===== src/rtl/fmrv32im_plic_pkg.sv =====
// Shared constants for the fmrv32im PLIC arbiter: register map, FSM encoding, ID width.
package fmrv32im_plic_pkg;

    localparam int ID_W = 6;

    localparam logic [3:0] ADDR_THRESH = 4'h0;
    localparam logic [3:0] ADDR_CLAIM  = 4'h1;
    localparam logic [3:0] ADDR_STATUS = 4'h2;
    localparam logic [3:0] ADDR_PRIO0  = 4'h4;

    typedef enum logic [1:0] {
        ST_IDLE    = 2'd0,
        ST_ARMED   = 2'd1,
        ST_CLAIMED = 2'd2
    } state_t;

endpackage


===== src/rtl/fmrv32im_plic_prio_tree.sv =====
// Combinational max-priority reduction; ties resolve to the lowest index, ID = index+1.
// Latency: 0 cycles (parent registers the result). No backpressure.
module fmrv32im_plic_prio_tree #(
    parameter int NUM_SRC = 32,
    parameter int PRIO_W  = 3,
    parameter int ID_W    = 6
) (
    input  logic [NUM_SRC-1:0]             elig,
    input  logic [NUM_SRC-1:0][PRIO_W-1:0] prio,
    output logic [ID_W-1:0]                win_id,
    output logic [PRIO_W-1:0]              win_prio
);

    // Strict greater-than keeps the earliest source on equal priority.
    always_comb begin
        win_id   = '0;
        win_prio = '0;
        for (int i = 0; i < NUM_SRC; i++) begin
            if (elig[i] && (prio[i] > win_prio)) begin
                win_id   = ID_W'(i + 1);
                win_prio = prio[i];
            end
        end
    end

endmodule


===== src/rtl/fmrv32im_plic_arbiter.sv =====
// Priority arbiter and claim/complete sequencer between PLIC pending stage and CPU.
// Latency: pend -> win_id 1 cycle, -> ARMED/INT_OUT 2 cycles; one interrupt in service at a time.
module fmrv32im_plic_arbiter
    import fmrv32im_plic_pkg::*;
#(
    parameter int NUM_SRC = 32,
    parameter int PRIO_W  = 3
) (
    input  logic               CLK,
    input  logic               RST,
    input  logic               BUS_WE,
    input  logic               BUS_RE,
    input  logic [3:0]         BUS_ADDR,
    input  logic [31:0]        BUS_WDATA,
    output logic [31:0]        BUS_RDATA,
    input  logic [NUM_SRC-1:0] IRQ_PEND,
    output logic [NUM_SRC-1:0] IRQ_CLR,
    output logic               INT_OUT
);

    logic [PRIO_W-1:0]              thresh_q;
    logic [NUM_SRC-1:0][PRIO_W-1:0] prio_q;
    logic [ID_W-1:0]                win_id_q;
    logic [ID_W-1:0]                isr_id_q;
    logic [NUM_SRC-1:0]             irq_clr_q;
    state_t                         state_q;
    state_t                         state_d;

    logic [NUM_SRC-1:0]             elig;
    logic [ID_W-1:0]                tree_id;
    logic [PRIO_W-1:0]              unused_tree_prio;
    logic                           unused_wdata;
    logic [31:0]                    prio_rd;
    logic [NUM_SRC-1:0]             clr_onehot;

    logic claim_rd;
    logic claim_fire;
    logic complete_hit;

    assign unused_wdata = &{1'b0, BUS_WDATA};

    always_comb begin
        for (int s = 0; s < NUM_SRC; s++) begin
            elig[s] = IRQ_PEND[s] && (prio_q[s] > thresh_q);
        end
    end

    fmrv32im_plic_prio_tree #(
        .NUM_SRC (NUM_SRC),
        .PRIO_W  (PRIO_W),
        .ID_W    (ID_W)
    ) u_prio_tree (
        .elig     (elig),
        .prio     (prio_q),
        .win_id   (tree_id),
        .win_prio (unused_tree_prio)
    );

    assign claim_rd     = BUS_RE && (BUS_ADDR == ADDR_CLAIM);
    assign claim_fire   = (state_q == ST_ARMED) && claim_rd && (win_id_q != '0);
    assign complete_hit = (state_q == ST_CLAIMED) && BUS_WE && (BUS_ADDR == ADDR_CLAIM) &&
                          (BUS_WDATA[ID_W-1:0] == isr_id_q);

    always_comb begin
        clr_onehot = '0;
        for (int i = 0; i < NUM_SRC; i++) begin
            if (win_id_q == ID_W'(i + 1)) begin
                clr_onehot[i] = 1'b1;
            end
        end
    end

    always_ff @(posedge CLK) begin
        if (RST) begin
            thresh_q <= '0;
            prio_q   <= '0;
        end else if (BUS_WE) begin
            if (BUS_ADDR == ADDR_THRESH) begin
                thresh_q <= BUS_WDATA[PRIO_W-1:0];
            end
            // Only sources that exist get storage, so higher nibbles stay zero.
            for (int s = 0; s < NUM_SRC; s++) begin
                if (BUS_ADDR == (ADDR_PRIO0 + 4'(s / 8))) begin
                    prio_q[s] <= BUS_WDATA[(s % 8) * 4 +: PRIO_W];
                end
            end
        end
    end

    always_ff @(posedge CLK) begin
        if (RST) begin
            win_id_q  <= '0;
            isr_id_q  <= '0;
            irq_clr_q <= '0;
            state_q   <= ST_IDLE;
        end else begin
            win_id_q  <= tree_id;
            irq_clr_q <= claim_fire ? clr_onehot : '0;
            state_q   <= state_d;
            if (claim_fire) begin
                isr_id_q <= win_id_q;
            end else if (complete_hit) begin
                isr_id_q <= '0;
            end
        end
    end

    always_comb begin
        state_d = state_q;
        case (state_q)
            ST_IDLE: begin
                if (win_id_q != '0) state_d = ST_ARMED;
            end
            ST_ARMED: begin
                if (win_id_q == '0)  state_d = ST_IDLE;
                else if (claim_rd)   state_d = ST_CLAIMED;
            end
            ST_CLAIMED: begin
                if (complete_hit) state_d = ST_IDLE;
            end
            default: state_d = ST_IDLE;
        endcase
    end

    always_comb begin
        prio_rd = '0;
        for (int s = 0; s < NUM_SRC; s++) begin
            if (BUS_ADDR == (ADDR_PRIO0 + 4'(s / 8))) begin
                prio_rd[(s % 8) * 4 +: PRIO_W] = prio_q[s];
            end
        end
    end

    // Reads reflect registered values, so a same-cycle write shows the old data.
    always_comb begin
        BUS_RDATA = prio_rd;
        case (BUS_ADDR)
            ADDR_THRESH: BUS_RDATA = 32'(thresh_q);
            ADDR_CLAIM:  BUS_RDATA = (state_q == ST_ARMED) ? 32'(win_id_q) : 32'd0;
            ADDR_STATUS: begin
                BUS_RDATA      = '0;
                BUS_RDATA[5:0] = isr_id_q;
                BUS_RDATA[9:8] = state_q;
            end
            default: ;
        endcase
    end

    assign IRQ_CLR = irq_clr_q;
    assign INT_OUT = (state_q == ST_ARMED);

endmodule

===== config.mk =====
export PLATFORM = asap7
export DESIGN_NAME = fmrv32im_plic_arbiter
export DESIGN_NICKNAME = d
export VERILOG_FILES = /design/src/rtl/fmrv32im_plic_pkg.sv /design/src/rtl/fmrv32im_plic_prio_tree.sv /design/src/rtl/fmrv32im_plic_arbiter.sv
export SDC_FILE = /design/constraint.sdc
export NUM_CORES = 1
export LEC_CHECK = 0
export BUFFER_PORTS_ARGS = -buffer_cell BUFx2_ASAP7_75t_R
export CAP_MARGIN = 0
export CORE_MARGIN = 1.2
export CORE_UTILIZATION = 60
export CORNER = TC
export DETAILED_ROUTE_END_ITERATION = 12
export PLACE_DENSITY = 0.82
export SLEW_MARGIN = 20
export SYNTH_ARGS = -nofsm -noshare
export SYNTH_HDL_FRONTEND = slang
export SYNTH_HIERARCHICAL = 1
export SYNTH_MINIMUM_KEEP_SIZE = 0
export SYNTH_SLANG_ARGS = --single-unit

===== constraint.sdc =====
# times in ps, capacitances in fF
create_clock -name CLK -period 6710 [get_ports CLK]
set_clock_uncertainty 5 [all_clocks]
set_input_delay 1342 -clock CLK [delete_from_list [all_inputs] [get_ports CLK]]
set_output_delay 1342 -clock CLK [all_outputs]
set_load 10 [all_outputs]

After elaboration in Yosys (flattened, before gate mapping). Cells that the tools add are included.

Equal/unequal tests: 44. Multiplexer cells: 136. Order comparisons: 64. Reduce and logical (&&, ||, !) cells: 83. Bitwise logic cells: 1.

Operators with widths (number): $mux W3 (67); $gt A3 B3 Y1 (63); $eq A6 B5 Y1 const B (16); $pmux W31 S3 (1); $mux W5 (16); $logic_and A1 B1 Y1 (70); $eq A6 B4 Y1 const B (8); $mux W1 (33); $mux W4 (8); $eq A6 B3 Y1 const B (4); $mux W6 (4); $eq A4 B3 Y1 const B (4); $eq A6 B2 Y1 const B (2); $mux W2 (6); $reduce_and A2 Y1 (5); $eq A6 B1 Y1 const B (1); $eq A6 B6 Y1 (1); $eq A6 B6 Y1 const B (1); $logic_not A6 Y1 (1); $pmux W2 S3 (1); $reduce_bool A6 Y1 (1); $eq A4 B1 Y1 const B (1); $eq A4 B2 Y1 const B (1); $logic_not A4 Y1 (1); 10 further kinds (12).

Bits of input ports: 72. Logic and storage cells: 366. Flip-flop bits (word level): 145.

Depth between registers and ports, before layout.
Word-level depth: 97. Gate-level depth with buffers: 69.

Cells and area by module. Netlist, hierarchy kept.

Modules (own cells, without submodules): fmrv32im_plic_arbiter (times used 1, area an instance 111.289 um2, cells an instance 890); fmrv32im_plic_prio_tree (times used 1, area an instance 74.941 um2, cells an instance 763).

Least setup slack after synthesis. OpenSTA, ideal clock, no wires.

Path kind: input to register. From: input IRQ_PEND[0]. To: register win_id_q[0]. Arrival: 3252.4 ps. Buffers on the path: 5. Stages on the path: 67. Library setup time: 17.1 ps. Setup slack: 3435.4 ps. Cell sequence: OA21x2 OA21x2 BUFx6f NAND2x1 OA211x2 OAI21x1 AOI211x1 OAI21x1 AO32x1 AO32x1 OA21x2 OAI21x1 AO211x2 AO21x1 AO32x1 OA31x2 OA31x2 OA211x2 [... 31 more ...] OR4x1 OA211x2 AO211x2 AO32x1 BUFx6f AND2x4 OA21x2 OR3x1 OA211x2 OR3x1 OA33x2 AO31x2 AO211x2 OA211x2 OA21x2 NOR2x2 OA21x2 AND2x2.

Cells in the longest elaborated chain, start to end: 96. Elaborated cells on any way between the ends: 127. Those cells by class: 31 x order compare; 62 x mux; 34 x reduce/logical.

RTL lines: start: declaration (line fmrv32im_plic_arbiter.sv:16) `input logic [NUM_SRC-1:0] IRQ_PEND,`; $logic_and A1 B1 Y1 * (line fmrv32im_plic_arbiter.sv:44) `elig[s] = IRQ_PEND[s] && (prio_q[s] > thresh_q);`; net elig[0] (line fmrv32im_plic_arbiter.sv:29) `logic [NUM_SRC-1:0] elig;`; $logic_and A1 B1 Y1 * (line fmrv32im_plic_prio_tree.sv:19) `if (elig[i] && (prio[i] > win_prio)) begin`; $mux W3 (line fmrv32im_plic_prio_tree.sv:19); $gt A3 B3 Y1 (line fmrv32im_plic_prio_tree.sv:19); $logic_and A1 B1 Y1 (line fmrv32im_plic_prio_tree.sv:19); $mux W3 (line fmrv32im_plic_prio_tree.sv:19); $gt A3 B3 Y1 (line fmrv32im_plic_prio_tree.sv:19); [... 81 more ...]; $logic_and A1 B1 Y1 (line fmrv32im_plic_prio_tree.sv:19); $mux W3 (line fmrv32im_plic_prio_tree.sv:19); $gt A3 B3 Y1 (line fmrv32im_plic_prio_tree.sv:19); $logic_and A1 B1 Y1 (line fmrv32im_plic_prio_tree.sv:19); $mux W3 (line fmrv32im_plic_prio_tree.sv:19); $gt A3 B3 Y1 (line fmrv32im_plic_prio_tree.sv:19); $logic_and A1 B1 Y1 (line fmrv32im_plic_prio_tree.sv:19); $reduce_or A2 Y1 (no source line); end signal: assignment (line fmrv32im_plic_arbiter.sv:97) `win_id_q <= tree_id;`; end: declaration (line fmrv32im_plic_arbiter.sv:23) `logic [ID_W-1:0] win_id_q;`.

The timed path passes the listed nets; every way through them passes the cells marked *. A chain may end at the register's enable or synchronous reset.

Worst setup path after layout. Ends and elaborated chain as after synthesis.

==> impl_metrics.ini <==
[outcome]
status = finished, final reports clean

[route]
viasPerCell = 8.262
first_iter_violations = 381
dr.pass1.iters = 4
vias = 15400
drt-total-wl_mm = 4.461
drc_errors = 0
drtAntennaViolNets = 0
wl_per_cell_um = 2.393

[sta]
tightest_slew_ps = 202.6
rsz0062_at_grt = false
final.period_utilization = 0.4958
slew_headroom = 0.3668
finalSetupViolCount = 0
min_period_ps = 3327
max_freq_mhz = 300.6
fin_setup_tns_ps = 0
hold_viol = 0
setup_slack_ps = 3383
maxSlewViolCount = 0
whs_ps = 59.30

[placement]
placed_cell_area_um2 = 192.6
place_ws_ps = 3318
place.gp.congestion = 0.5765
dp_hpwl_mm = 3.420
dp.cells = 1828
portBuffers = 122

[die]
coreArea_um2 = 302.3
die_width_um = 19.99
core.rowCount = 64
dieArea_um2 = 399.4
io_pins = 137
die_h_um = 19.99
start_util = 0.6137

[global_routing]
grt_pass1_wl_mm = 6.822
grt_max_degree = 108
grt_pass1_vias = 13480
grt_usage = 0.1296
grt-ovfl-total = 0

[logic_synthesis]
netlist_instances = 1645
synth.avg_cell_area_um2 = 0.1128
yosys_warnings = 33
syn_area_um2 = 185.5

[setup_path]
crit_top_cell = OA21x2
worstPathRequired_ps = 6773
crit_type = in2reg
endpoint_kind = flop
slowest_stage = AO221x1
crit_fanout = 8
max_stage_delay_ps = 54
critical_path_arrival_ps = 3390
critPathLaunchType = input port

[cells_and_area]
fillers = 1635
final_cell_count_no_fill = 1864
drive_gt1_frac = 0.4188
nets = 1795
final_cell_mix = INVx1, NAND2x1, AND2x2
areaGrowthSynthToFinish_pct = 8.062
stdcell_area_um2 = 200.5
finish.utilization = 0.6632
mostFrequentLayoutCell = INVx1
diodes = 0

[clock_tree]
cts_buffers = 17
cts_tree = done
clock_path_buffers = 2
root_buffer = BUFx4
cts_sinks = 145
htree_levels = 4
cts_hold_buffers = 0
insertion_delay_ps = 88
post-cts-setup-buffers = 0
cts_resized = 0
clk_pin_slew_ps = 16

[power_and_ir_drop]
powerDensity_mw_per_mm2 = 316.1
pwr-share-seq = 0.425
combPwrFrac = 0.164
intPower_mw = 0.04424
clkPwrFrac = 0.410
ir_drop_mv = 0.1942
netSwitchingPower_mw = 0.01892
power.total_mw = 0.06337
swShare = 0.2986
p_leak_nw = 215.8

[run]
cap_violations = 0

[worst_hold_path]
hp-class = reg2reg
==> worst max-delay path: cells and delay by family <==
family	cells	cell delay, ps
compound gates	43	1429
buf+inv	1	14
simple gates	19	590
==> worst paths after layout <==
check	slack, ps	from	endpoint	depth (start not counted)
hold / removal	59	win_id_q[4]	IRQ_CLR[31]	1
setup / recovery	3383	IRQ_PEND[0]	win_id_q[0]	63
hold reg to reg	59	win_id_q[4]	IRQ_CLR[31]	1
setup reg to reg	4526	prio_q[0]	win_id_q[0]	64
==> per-layer routing <==
layer / GRT usage / routed length, um / vias to the layer above
M7: 0 / 0 / -
M6: 0 / 1 / 0
M5: 0.02376 / 96 / 2
M4: 0.02513 / 410 / 126
M3: 0.2805 / 2327 / 1064
M2: 0.2922 / 1625 / 8272
M1: - / - / 5936
==> area by class of cell <==
class	instances	area, um^2	share of cell area
Tap cell	128	3.732	0.01862
Sequential cell	145	42.31	0.2110
Timing Repair Buffer	134	10.53	0.05250
Clock buffer	18	3.805	0.01898
Tie cell	7	0.3062	0.001527
Inverter	231	10.16	0.05068
Multi-Input combinational cell	1187	126.5	0.6310
Clock inverter	14	3.149	0.01571
==> power by group through the flow <==
| stage | logic, mW | registers, mW | clock network (mW) |
|---|---|---|---|
| floorplan | 0.00864 | 0.0276 | 0 |
| global placement | 0.0100 | 0.0278 | 0 |
| detailed placement | 0.0101 | 0.0278 | 0 |
| CTS | 0.0102 | 0.0269 | 0.0260 |
| global route | 0.0108 | 0.0269 | 0.0269 |
| finish | 0.0104 | 0.0269 | 0.0260 |
==> state kept, by name, summed over array words and instances, names as in the netlist <==
register  flops
win_id_q      6
thresh_q      3
state_q       2
isr_id_q      6
prio_q       96
IRQ_CLR      32
Note: power is estimated with default switching activity, not from simulation.
